Note: the PDK is modified. The flow below ran on IHP SG13G2 with a modified .lib file, in which the cells' delays, pin capacitances and power were randomly rescaled. The results are therefore not those of the original IHP SG13G2. The other PDK files (.lef, .gds, wire RC) are unchanged.

$ cat config.mk
export PLATFORM = ihp-sg13g2
export DESIGN_NAME = regfile_write_arbiter
export DESIGN_NICKNAME = d
export VERILOG_FILES = /design/src/rtl/regfile_write_arbiter.sv
export SDC_FILE = /design/constraint.sdc
export NUM_CORES = 1
export LEC_CHECK = 0
export BUFFER_PORTS_ARGS = -buffer_cell sg13g2_buf_2
export CAP_MARGIN = 20
export CORE_MARGIN = 18
export CORE_UTILIZATION = 40
export DETAILED_ROUTE_END_ITERATION = 10
export LIB_FILES = /design/modified/sg13g2_stdcell_typ_1p20V_25C.lib
export PLACE_DENSITY = 0.78
export SYNTH_ARGS = -nofsm -noshare
export SYNTH_HDL_FRONTEND = slang
export SYNTH_SLANG_ARGS = --single-unit
$ cat constraint.sdc
create_clock -name clk -period 2 [get_ports clk]
set_clock_uncertainty 0.2 [all_clocks]
set_input_delay 0.5 -clock clk [delete_from_list [all_inputs] [get_ports clk]]
set_output_delay 0.5 -clock clk [all_outputs]
set_load 0.02 [all_outputs]
$ cat src/rtl/regfile_write_arbiter.sv
// Round-robin arbiter sharing the register-file write port among NUM_REQ writeback sources.
// The winning write is registered and fanned out as one-hot enables plus a bypass bus.
module regfile_write_arbiter #(
    parameter int NUM_REQ    = 3,
    parameter int NUM_REGS   = 32,
    parameter int REG_WIDTH  = 32,
    parameter int ADDR_WIDTH = 5
) (
    input  logic                          clk,
    input  logic                          rst_n,
    input  logic                          hold,
    input  logic [NUM_REQ-1:0]            req_valid,
    input  logic [NUM_REQ*ADDR_WIDTH-1:0] req_addr,
    input  logic [NUM_REQ*REG_WIDTH-1:0]  req_data,
    output logic [NUM_REQ-1:0]            req_ready,
    output logic [NUM_REGS-1:0]           wr_en,
    output logic [REG_WIDTH-1:0]          wr_data,
    output logic                          wb_valid,
    output logic [ADDR_WIDTH-1:0]         wb_addr,
    output logic [REG_WIDTH-1:0]          wb_data,
    output logic                          err_addr
);

    localparam int PTR_W = (NUM_REQ > 1) ? $clog2(NUM_REQ) : 1;

    logic [PTR_W-1:0]      rr_ptr_reg;
    logic [PTR_W-1:0]      rr_ptr_next;
    logic [2*NUM_REQ-1:0]  valid_rot;
    logic [PTR_W-1:0]      grant_off;
    logic [PTR_W:0]        grant_sum;
    logic [PTR_W-1:0]      grant_idx;
    logic                  grant_any;
    logic [NUM_REQ-1:0]    grant;

    logic [ADDR_WIDTH-1:0] addr_masked [NUM_REQ];
    logic [REG_WIDTH-1:0]  data_masked [NUM_REQ];
    logic [ADDR_WIDTH-1:0] sel_addr;
    logic [REG_WIDTH-1:0]  sel_data;
    logic                  addr_oob;
    logic                  addr_ok;
    logic [NUM_REGS-1:0]   wr_en_next;

    logic [NUM_REGS-1:0]   wr_en_reg;
    logic [REG_WIDTH-1:0]  wr_data_reg;
    logic                  wb_valid_reg;
    logic [ADDR_WIDTH-1:0] wb_addr_reg;
    logic                  err_addr_reg;

    // Rotate the request vector so the search always starts at offset 0 from rr_ptr.
    assign valid_rot = {req_valid, req_valid} >> rr_ptr_reg;

    always_comb begin
        grant_any = 1'b0;
        grant_off = '0;
        if (!hold) begin
            for (int k = 0; k < NUM_REQ; k++) begin
                if (!grant_any && valid_rot[k]) begin
                    grant_any = 1'b1;
                    grant_off = PTR_W'(k);
                end
            end
        end
        grant_sum = {1'b0, rr_ptr_reg} + {1'b0, grant_off};
        if (grant_sum >= (PTR_W+1)'(NUM_REQ))
            grant_sum = grant_sum - (PTR_W+1)'(NUM_REQ);
        grant_idx = grant_sum[PTR_W-1:0];
    end

    always_comb begin
        rr_ptr_next = rr_ptr_reg;
        if (grant_any)
            rr_ptr_next = (grant_idx == PTR_W'(NUM_REQ-1)) ? '0 : grant_idx + PTR_W'(1);
    end

    generate
        for (genvar gi = 0; gi < NUM_REQ; gi++) begin : g_req
            assign grant[gi]       = grant_any && (grant_idx == PTR_W'(gi));
            assign addr_masked[gi] = grant[gi] ? req_addr[gi*ADDR_WIDTH +: ADDR_WIDTH] : '0;
            assign data_masked[gi] = grant[gi] ? req_data[gi*REG_WIDTH +: REG_WIDTH] : '0;
        end
    endgenerate

    always_comb begin
        sel_addr = '0;
        sel_data = '0;
        for (int k = 0; k < NUM_REQ; k++) begin
            sel_addr = sel_addr | addr_masked[k];
            sel_data = sel_data | data_masked[k];
        end
    end

    assign addr_oob = (32'(sel_addr) >= 32'(NUM_REGS));
    assign addr_ok  = (sel_addr != '0) && !addr_oob;

    // Register 0 is grounded; out-of-range addresses never match an enable.
    assign wr_en_next[0] = 1'b0;
    generate
        for (genvar gi = 1; gi < NUM_REGS; gi++) begin : g_en
            assign wr_en_next[gi] = grant_any && (sel_addr == ADDR_WIDTH'(gi));
        end
    endgenerate

    always_ff @(posedge clk or negedge rst_n) begin
        if (!rst_n) begin
            rr_ptr_reg   <= '0;
            wr_en_reg    <= '0;
            wr_data_reg  <= '0;
            wb_valid_reg <= 1'b0;
            wb_addr_reg  <= '0;
            err_addr_reg <= 1'b0;
        end else begin
            rr_ptr_reg   <= rr_ptr_next;
            wr_en_reg    <= wr_en_next;
            wb_valid_reg <= grant_any && addr_ok;
            err_addr_reg <= grant_any && addr_oob;
            if (grant_any) begin
                wr_data_reg <= sel_data;
                wb_addr_reg <= sel_addr;
            end
        end
    end

    assign req_ready = grant;
    assign wr_en     = wr_en_reg;
    assign wr_data   = wr_data_reg;
    assign wb_data   = wr_data_reg;
    assign wb_valid  = wb_valid_reg;
    assign wb_addr   = wb_addr_reg;
    assign err_addr  = err_addr_reg;

endmodule

$ cat ihp-sg13g2_excerpts/config.mk
# Excerpt of ihp-sg13g2/config.mk
# A value set with ?= is a default, which the design's own settings replace.
export DONT_USE_CELLS += \
sg13g2_lgcp_1 \
sg13g2_sighold \
sg13g2_slgcp_1 \
sg13g2_dfrbp_2
export IO_PLACER_V ?= Metal2
export IO_PLACER_H ?= Metal3
export MIN_ROUTING_LAYER    ?= Metal2
export MAX_ROUTING_LAYER    ?= Metal5
$ cat ihp-sg13g2_excerpts/tech.lef
# Excerpt of ihp-sg13g2/lef/sg13g2_tech.lef
LAYER Metal2
  TYPE ROUTING ;
  DIRECTION VERTICAL ;
  PITCH 0.48 ;
  WIDTH 0.20 ;
END Metal2
LAYER Metal3
  TYPE ROUTING ;
  DIRECTION HORIZONTAL ;
  PITCH 0.42 ;
  WIDTH 0.20 ;
END Metal3
LAYER Metal4
  TYPE ROUTING ;
  DIRECTION VERTICAL ;
  PITCH 0.48 ;
  WIDTH 0.20 ;
END Metal4
LAYER Metal5
  TYPE ROUTING ;
  DIRECTION HORIZONTAL ;
  PITCH 0.42 ;
  WIDTH 0.20 ;
END Metal5
# Excerpt of ihp-sg13g2/lef/sg13g2_stdcell.lef
SITE CoreSite
  CLASS CORE ;
  SIZE 0.48 BY 3.78 ;
END CoreSite
$ cat ihp-sg13g2_excerpts/setRC.tcl
# Excerpt of ihp-sg13g2/setRC.tcl
# kohm/um and pF/um, for estimates until the routed wires are extracted.
set_layer_rc -layer Metal2 -resistance 2.53519E-03 -capacitance 1.69121E-04
set_layer_rc -layer Metal3 -resistance 1.54329E-03 -capacitance 1.82832E-04
set_layer_rc -layer Metal4 -resistance 6.31424E-04 -capacitance 1.66454E-04
set_layer_rc -layer Metal5 -resistance 6.84051E-04 -capacitance 8.57431E-05
set_wire_rc -signal -resistance 2.07259E-03 -capacitance 1.73072E-04
set_wire_rc -clock -resistance 2.48603E-03 -capacitance 1.44812E-04
$ cat ihp-sg13g2_excerpts/modified/cells.lib
/* modified .lib (not the original values) */
/* An excerpt, not the whole library; the values are the modified ones that the flow read. Cells:
   for some kinds of gate, the type with the most instances after synthesis. It also covers part of
   the worst setup path after synthesis. Some of that path's arcs have their delay table, with only
   the index points near the path's slews and loads. The other tables are samples, cut to their
   first index points. Everything else is left out. */
/* /design/modified/sg13g2_stdcell_typ_1p20V_25C.lib (modified) */
library (sg13g2_stdcell_typ_1p20V_25C) {
  delay_model : table_lookup;
  capacitive_load_unit (1,pf);
  leakage_power_unit : "1pW";
  time_unit : "1ns";
  voltage_unit : "1V";
  nom_voltage : 1.2;
  power_lut_template (POWER_7x7ds1) {
    variable_1 : input_transition_time;
    variable_2 : total_output_net_capacitance;
  }
  lu_table_template (TIMING_DELAY_7x7ds1) {
    variable_1 : input_net_transition;
    variable_2 : total_output_net_capacitance;
  }
  power_lut_template (passive_POWER_7x1ds1) {
    variable_1 : input_transition_time;
  }
  cell (sg13g2_a21o_1) {
    area : 12.7008;
    cell_leakage_power : 273.852;
    pin (X) {
      direction : "output";
      function : "((A1*A2)+B1)";
      timing () {
        related_pin : "A1";
        timing_sense : positive_unate;
        timing_type : combinational;
        cell_rise (TIMING_DELAY_7x7ds1) {
          index_1 ("0.0186, 0.0966, 0.174");
          index_2 ("0.001, 0.0234, 0.039");
          values ( \
            "0.0759226, 0.142372, 0.183745", \
            "0.109644, 0.176211, 0.217564", \
            "0.133543, 0.201166, 0.24255" \
          );
        }
      }
      internal_power () {
        related_pin : "B1";
        rise_power (POWER_7x7ds1) {
          index_1 ("0.0186, 0.0966, 0.174");
          index_2 ("0.001, 0.0234");
          values ( \
            "0.00859768, 0.00917014", \
            "0.0081079, 0.00859375", \
            "0.00811765, 0.0084412" \
          );
        }
      }
    }
    pin (A1) {
      direction : "input";
      capacitance : 0.00285346;
    }
    pin (A2) {
      direction : "input";
      capacitance : 0.00294771;
    }
    pin (B1) {
      direction : "input";
      capacitance : 0.00276321;
    }
  }
  cell (sg13g2_and3_1) {
    area : 12.7008;
    cell_leakage_power : 121.729;
    pin (X) {
      direction : "output";
      function : "(A*B*C)";
      timing () {
        related_pin : "A";
        timing_sense : positive_unate;
        timing_type : combinational;
        cell_rise (TIMING_DELAY_7x7ds1) {
          index_1 ("0.0186, 0.0966, 0.174");
          index_2 ("0.001, 0.0234, 0.039");
          values ( \
            "0.0467482, 0.0860642, 0.108925", \
            "0.063284, 0.102865, 0.125876", \
            "0.0753215, 0.115701, 0.138723" \
          );
        }
      }
    }
    pin (A) {
      direction : "input";
      capacitance : 0.00228215;
    }
    pin (B) {
      direction : "input";
      capacitance : 0.00226297;
    }
    pin (C) {
      direction : "input";
      capacitance : 0.00227023;
    }
  }
  cell (sg13g2_buf_1) {
    area : 7.2576;
    cell_leakage_power : 90.4599;
    pin (X) {
      direction : "output";
      function : "A";
      timing () {
        related_pin : "A";
        timing_sense : positive_unate;
        timing_type : combinational;
        cell_fall (TIMING_DELAY_7x7ds1) {
          index_1 ("0.0186, 0.0966");
          index_2 ("0.0234, 0.039");
          values ( \
            "0.0766026, 0.10137", \
            "0.100917, 0.12573" \
          );
        }
      }
      internal_power () {
        related_pin : "A";
        rise_power (POWER_7x7ds1) {
          index_1 ("0.0186, 0.0966, 0.174");
          index_2 ("0.001, 0.0234");
          values ( \
            "0.00834305, 0.00894165", \
            "0.00794685, 0.0084375", \
            "0.00800232, 0.00836225" \
          );
        }
      }
    }
    pin (A) {
      direction : "input";
      capacitance : 0.00289714;
    }
  }
  cell (sg13g2_buf_8) {
    area : 23.5872;
    pin (X) {
      direction : "output";
      function : "A";
      timing () {
        related_pin : "A";
        timing_sense : positive_unate;
        timing_type : combinational;
        cell_fall (TIMING_DELAY_7x7ds1) {
          index_1 ("0.0186, 0.0966, 0.174, 0.3294");
          index_2 ("0.001, 0.1872, 0.312");
          values ( \
            "0.044759, 0.0912946, 0.116654", \
            "0.0711406, 0.118535, 0.143938", \
            "0.0887053, 0.137636, 0.163049", \
            "0.114079, 0.16648, 0.191936" \
          );
        }
      }
    }
    pin (A) {
      direction : "input";
      capacitance : 0.0109642;
    }
  }
  cell (sg13g2_dfrbpq_1) {
    area : 48.9888;
    cell_leakage_power : 837.246;
    pin (Q) {
      direction : "output";
      function : "IQ";
      timing () {
        related_pin : "CLK";
        timing_sense : non_unate;
        timing_type : rising_edge;
        cell_rise (TIMING_DELAY_7x7ds1) {
          index_1 ("0.0186, 0.0966");
          index_2 ("0.001, 0.0234");
          values ( \
            "0.110982, 0.157305", \
            "0.137657, 0.184388" \
          );
        }
      }
    }
    pin (CLK) {
      direction : "input";
      capacitance : 0.00357289;
      internal_power () {
        rise_power (passive_POWER_7x1ds1) {
          index_1 ("0.0186, 0.0966");
          values ( \
            "0.0143608, 0.0138587" \
          );
        }
      }
    }
    pin (D) {
      direction : "input";
      capacitance : 0.00183131;
    }
    pin (RESET_B) {
      direction : "input";
      capacitance : 0.00656179;
    }
    ff (IQ,IQN) {
      clear : "RESET_B'";
      clocked_on : "CLK";
      next_state : "D";
    }
  }
  cell (sg13g2_nand2_1) {
    area : 7.2576;
    cell_leakage_power : 73.121;
    pin (Y) {
      direction : "output";
      function : "!(A*B)";
    }
    pin (A) {
      direction : "input";
      capacitance : 0.00277049;
    }
    pin (B) {
      direction : "input";
      capacitance : 0.002859;
    }
  }
  cell (sg13g2_nand3_1) {
    area : 9.072;
    pin (Y) {
      direction : "output";
      function : "!(A*B*C)";
      timing () {
        related_pin : "C";
        timing_sense : negative_unate;
        timing_type : combinational;
        cell_fall (TIMING_DELAY_7x7ds1) {
          index_1 ("0.0186, 0.0966");
          index_2 ("0.001, 0.0234, 0.039");
          values ( \
            "0.0382912, 0.128984, 0.191247", \
            "0.0555382, 0.149921, 0.212518" \
          );
        }
      }
    }
    pin (A) {
      direction : "input";
      capacitance : 0.00276458;
    }
    pin (B) {
      direction : "input";
      capacitance : 0.00288911;
    }
    pin (C) {
      direction : "input";
      capacitance : 0.00286;
    }
  }
  cell (sg13g2_nor2_1) {
    area : 7.2576;
    cell_leakage_power : 85.4112;
    pin (Y) {
      direction : "output";
      function : "!(A+B)";
    }
    pin (A) {
      direction : "input";
      capacitance : 0.00291905;
    }
    pin (B) {
      direction : "input";
      capacitance : 0.0028023;
    }
  }
  cell (sg13g2_nor3_1) {
    area : 9.072;
    pin (Y) {
      direction : "output";
      function : "!(A+B+C)";
      timing () {
        related_pin : "B";
        timing_sense : negative_unate;
        timing_type : combinational;
        cell_rise (TIMING_DELAY_7x7ds1) {
          index_1 ("0.0186, 0.0966, 0.174");
          index_2 ("0.001, 0.0234");
          values ( \
            "0.0663358, 0.251253", \
            "0.0897291, 0.277971", \
            "0.104553, 0.302374" \
          );
        }
      }
    }
    pin (A) {
      direction : "input";
      capacitance : 0.00289054;
    }
    pin (B) {
      direction : "input";
      capacitance : 0.00290137;
    }
    pin (C) {
      direction : "input";
      capacitance : 0.00278281;
    }
  }
  cell (sg13g2_o21ai_1) {
    area : 9.072;
    cell_leakage_power : 173.497;
    pin (Y) {
      direction : "output";
      function : "!((A1+A2)*B1)";
      timing () {
        related_pin : "A2";
        timing_sense : negative_unate;
        timing_type : combinational;
        cell_rise (TIMING_DELAY_7x7ds1) {
          index_1 ("0.0186, 0.0966");
          index_2 ("0.001, 0.0234");
          values ( \
            "0.0438629, 0.162273", \
            "0.065923, 0.188994" \
          );
        }
      }
    }
    pin (A1) {
      direction : "input";
      capacitance : 0.00377614;
    }
    pin (A2) {
      direction : "input";
      capacitance : 0.00374147;
    }
    pin (B1) {
      direction : "input";
      capacitance : 0.00359479;
    }
  }
  cell (sg13g2_or2_1) {
    area : 9.072;
    cell_leakage_power : 105.703;
    pin (X) {
      direction : "output";
      function : "(A+B)";
      timing () {
        related_pin : "A";
        timing_sense : positive_unate;
        timing_type : combinational;
        cell_fall (TIMING_DELAY_7x7ds1) {
          index_1 ("0.0186, 0.0966, 0.174");
          index_2 ("0.001, 0.0234, 0.039");
          values ( \
            "0.0593461, 0.100721, 0.123779", \
            "0.0781363, 0.120037, 0.143116", \
            "0.0912608, 0.134239, 0.157494" \
          );
        }
      }
    }
    pin (A) {
      direction : "input";
      capacitance : 0.00308594;
    }
    pin (B) {
      direction : "input";
      capacitance : 0.0028714;
    }
  }
  cell (sg13g2_tielo) {
    area : 7.2576;
    cell_leakage_power : 97.7631;
    pin (L_LO) {
      direction : "output";
      function : "0";
    }
  }
}
(results with the modified .lib)
## The excerpt's cells in the synthesized netlist

Instances and area:

| cell | count | area (um2) |
|---|---|---|
| dfrbpq_1 | 71 | 3478.2 |
| buf_1 | 52 | 377.4 |
| a21o_1 | 39 | 495.3 |
| nand2_1 | 35 | 254.0 |
| nor2_1 | 35 | 254.0 |
| nand3_1 | 9 | 81.6 |
| or2_1 | 4 | 36.3 |
| o21ai_1 | 3 | 27.2 |
| and3_1 | 2 | 25.4 |
| nor3_1 | 2 | 18.1 |
| buf_8 | 1 | 23.6 |
| tielo | 1 | 7.3 |
| other types (11) | 95 | 980.2 |
| all cells | 349 | 6058.7 |

## Cell delays on the worst setup path before layout

No wires, ideal clock.

| start of the path | value |
|---|---|
| path kind | input -> output |
| arrival at the input port | 0.5000 ns |

Arc by arc:

| cell | timing arc | edges | input transition (ns) | load (pF) | arc delay (ns) |
|---|---|---|---|---|---|
| or2_1 | A to X | fall to fall | 0.0000 | 0.0035 | 0.0595 |
| o21ai_1 | A2 to Y | fall to rise | 0.0187 | 0.0053 | 0.0666 |
| nand3_1 | C to Y | rise to fall | 0.0667 | 0.0172 | 0.1161 |
| buf_8 | A to X | fall to fall | 0.1093 | 0.0334 | 0.0823 |
| buf_1 | A to X | fall to fall | 0.0220 | 0.0317 | 0.0908 |
| nor3_1 | B to Y | fall to rise | 0.0742 | 0.0228 | 0.2655 |

| at the end point | value |
|---|---|
| arrival time | 1.1808 ns |
| data required time | 1.3000 ns |
| slack | 0.1192 ns |

(results with the modified .lib)
==> metrics list <==
- Status: finished, violations left
* Violations in the final reports: fanout limit
- Number of hold violations in the final report: 0
* Synth-to-Final Area Change: 38.8%
- STA puts the critical path data arrival time at 1.10 ns.
- FP Rows: 32
* Final global-route overflow total: 0
* Startpoint of the most critical register-to-register path: rr_ptr_reg[0]$_DFFE_PN0P_
- Final clock period utilization by the worst path: 0.901
* Gate Count Post-Synth: 349
- Final setup violating endpoints: 0
- Startpoint-to-endpoint class of the critical path: in2out
- Number of flip-flops in the largest register: 32
- For the pin with the worst max-slew slack, the measured transition is 0.211 ns.
- Depth of the critical timing path with buffers and inverters included: 6
* Relative slew margins: 0.916
- For the final routed database, the setup TNS stands at 0 ns.
- Hold repair after CTS inserted 0 buffers.
- Final Net Count: 692
- Of the post-synthesis cell area, the dominant cell type holds 0.574.
- Of the total synthesized cell area, the portion taken by AND, OR, NAND and NOR gates is 0.140.
- The largest total area in the synthesized netlist belongs to dfrbpq_1.
- Averaged over all synthesized cells, the footprint is 17.4 um^2.
- Of the total synthesized cell area, the portion taken by XOR and XNOR cells is 0.
* Routed length per instance: 29.2 um
* Post-CTS Resized: 0
* Crit path buf inv count: 2
- Kind of cell with the highest combined delay on the critical path: simple AND/OR/NAND/NOR gates
- TritonCTS built the clock tree.
* Routability congestion estimate: 0.606
- Kind of path behind the tightest hold check: reg2reg
- Once detail routing completed, the nets flagged for antenna violations numbered 0.
- Pins over their fanout limit: 1
* Via/cell ratio: 5.62
- The pre-antenna-repair detailed-routing pass consisted of 4 iterations.
- Count of unresolved DRC violations after routing: 0
* Total of flip-flops plus latches after synthesis: 71
* Fmax: 555 MHz
- The routed layout has 3273 vias.
- The root buffer cell chosen for the clock tree is buf_4.
- In this run the cell area of the synthesized design comes to 6060 um^2.
- Of the total power, the share spent switching nets is 0.237.
- Summed over all nets, the half-perimeter wirelength after detailed placement is 14100 um.
* Kind of start point of the critical path: input pin
* Combinational cell fraction of total power: 0.278
* Antenna diode count: 0
* Number of violations of the max-capacitance limit: 0
- Horizontal die dimension: 159 um
- The first global-routing pass estimated 25300 um of wire.
- I/O Buffers: 220
* Cells along the critical path: buf_2 > or2_1 > o21ai_1 > nand3_1 > nor3_1 > buf_2
- CP most frequent cell: buf_2
- Critical Path Source: req_valid[2]
* Clock Tree Buf Depth: 2
* Multiplexer share of the synthesized area: 0
* Vertical extent of the die: 159 um
- The first routing iteration left 182 violations.
* Ranking of synthesized cells by area: dfrbpq_1 57%, a21o_1 8.2%, a22oi_1 6.6%
* Pin count of the biggest net entering global routing: 17
- Final-layout fill cell count: 806
- IR analysis of the VDD net gives a maximum drop of 0.0120 V.
- After the flow finishes, the layout carries non-filler instances totaling 582.
- Tap cell instance count: 0
- By area, the combinational part of the netlist is dominated by compound AO/OA/AOI/OAI gates.
- Power comes to 6.45 mW.
- Ys Warns: 1
- 223 I/O pins were placed.
* Sinks on the clock net: 71
- Dividing total power by cell area gives a power density of 766 nW/um^2.
- The worst register-to-register path has a setup slack of 0.56 ns.
- The analysis attributes to net switching a power of 1.53 mW.
* Number of buffers created by CTS: 17
* Max-slew violation total from the final report: 0
- Nature of the critical path endpoint: output port
- Cell at the slowest stage of the critical path: nor3_1
- Clock network latency to the later pin of the worst-skew pair: 0.25 ns
- Core area: 14800 um^2
- Hold_sp: wb_addr[3]$_DFFE_PN0P_
- Setup repair after global routing missed its margin: no
- Via count of the first global-routing pass: 3480
- Internal Dissipation: 4.92 mW
* Crit path time final: 1.80 ns
- For this run, the total global-route usage over all layers was measured as 0.0892.
- Of all nets on the critical path, the largest fanout is 5.
- On the worst path, the slowest cell contributes a delay of 0.17 ns.
- Share of cells above drive strength 1: 0.436
* Total Die Area: 25300 um^2
- Of the total power, registers draw 0.495.
- Reg2Reg Capture Point: wr_en[7]$_DFF_PN0_
- Clock network fraction of design power: 0.227
* Initial antenna violation count: 0
* Static leakage power: 714 nW
* Number of cells on the worst reg-to-reg path: 9
- For this block, the routed nets add up to 17000 um of wire.
* WP data required: 1.30 ns
- The H-tree was split into 4 levels.
- The compound-cell area share of the yosys netlist is 0.212.
* Number of buffers inserted to repair setup after CTS: 0
- The netlist uses 23 different library cells.
* End point of the critical path: req_ready[0]
* Initial Util: 0.409
* Post-synthesis sequential area ratio: 0.574
* Clock edge transition at the registers on the reported setup and hold paths: 0.02 ns
- DP Cell Count: 556
-- Yosys cell counts --
master / number
nand2b_1: 2
a21o_2: 1
a21o_1: 39
buf_2: 3
nor2_1: 35
a21oi_2: 2
buf_4: 1
or3_1: 2
and3_1: 2
buf_8: 1
or2_1: 4
nand3b_1: 6
nand2_1: 35
nand3_1: 9
buf_1: 52
nor2b_1: 5
a21oi_1: 35
nor2_2: 1
dfrbpq_1: 71
o21ai_1: 3
a22oi_1: 37
tielo: 1
nor3_1: 2
-- placed cells by master (no fill, tap or decap), drive strengths merged --
cell,netlist,routed
nand3,9,9
and3,2,2
tielo,1,2
a21o,40,40
nand3b,6,6
o21ai,3,3
nor2,36,36
or3,2,2
a22oi,37,37
nand2b,2,2
dfrbpq,71,71
nor3,2,2
nor2b,5,5
or2,4,4
buf,57,289
a21oi,37,37
nand2,35,35
-- area by class of cell --
cell class | instances | area, um^2 | area share
tie | 2 | 14.5 | 0.00173
sequential | 71 | 3480 | 0.413
timing repair buffer | 263 | 2320 | 0.275
multi-input combinational | 220 | 2130 | 0.253
clock buffer | 26 | 474 | 0.0563
-- cell families (layout without fill, tap and decap cells) --
| family | after synthesis | after routing |
|---|---|---|
| AND/OR/NAND/NOR | 103 | 103 |
| AO/OA/AOI/OAI | 117 | 117 |
| flip-flops | 71 | 71 |
| buffers and inverters | 57 | 289 |
| other | 1 | 2 |
-- per-layer routing --
metal,vias to the layer above,routed length [um],GRT usage
Metal1,1701,-,-
Metal2,1530,9230,0.222
Metal3,42,7540,0.143
Metal4,0,213,0.000535
Metal5,-,0,0
-- stage by stage --
stage	cell area (um^2)	setup slack [ns]	hold slack, ns	utilization
global placement	7940	0.221	0.0382	0.536
finish	8410	0.199	0.0427	0.568
detailed placement	7940	0.167	0.0389	0.536
global route	8410	0.140	0.0567	0.568
CTS	8410	0.209	0.0435	0.568
floorplan	6070	0.119	0.0383	-
-- power groups by stage --
stage	clock network [mW]	registers, mW	logic [mW]
5_1_grt	1.54	3.23	1.92
4_1_cts	1.48	3.20	1.81
3_3_place_gp	0	3.20	1.78
6_report	1.46	3.19	1.79
2_1_floorplan	0	3.33	0.940
3_5_place_dp	0	3.21	1.81
-- how the worst min path moves through the flow --
stage | end | slack [ns] | cells past startpoint
after floorplan | rr_ptr_reg[0]$_DFFE_PN0P_ | 0.04 | 1
after global placement | wb_addr[2]$_DFFE_PN0P_ | 0.04 | 1
after detailed placement | wb_addr[3]$_DFFE_PN0P_ | 0.04 | 1
after CTS | wb_addr[3]$_DFFE_PN0P_ | 0.04 | 1
after global routing | wb_addr[3]$_DFFE_PN0P_ | 0.06 | 1
final | wb_addr[3]$_DFFE_PN0P_ | 0.04 | 1
Power figures use the tool's default switching activity.
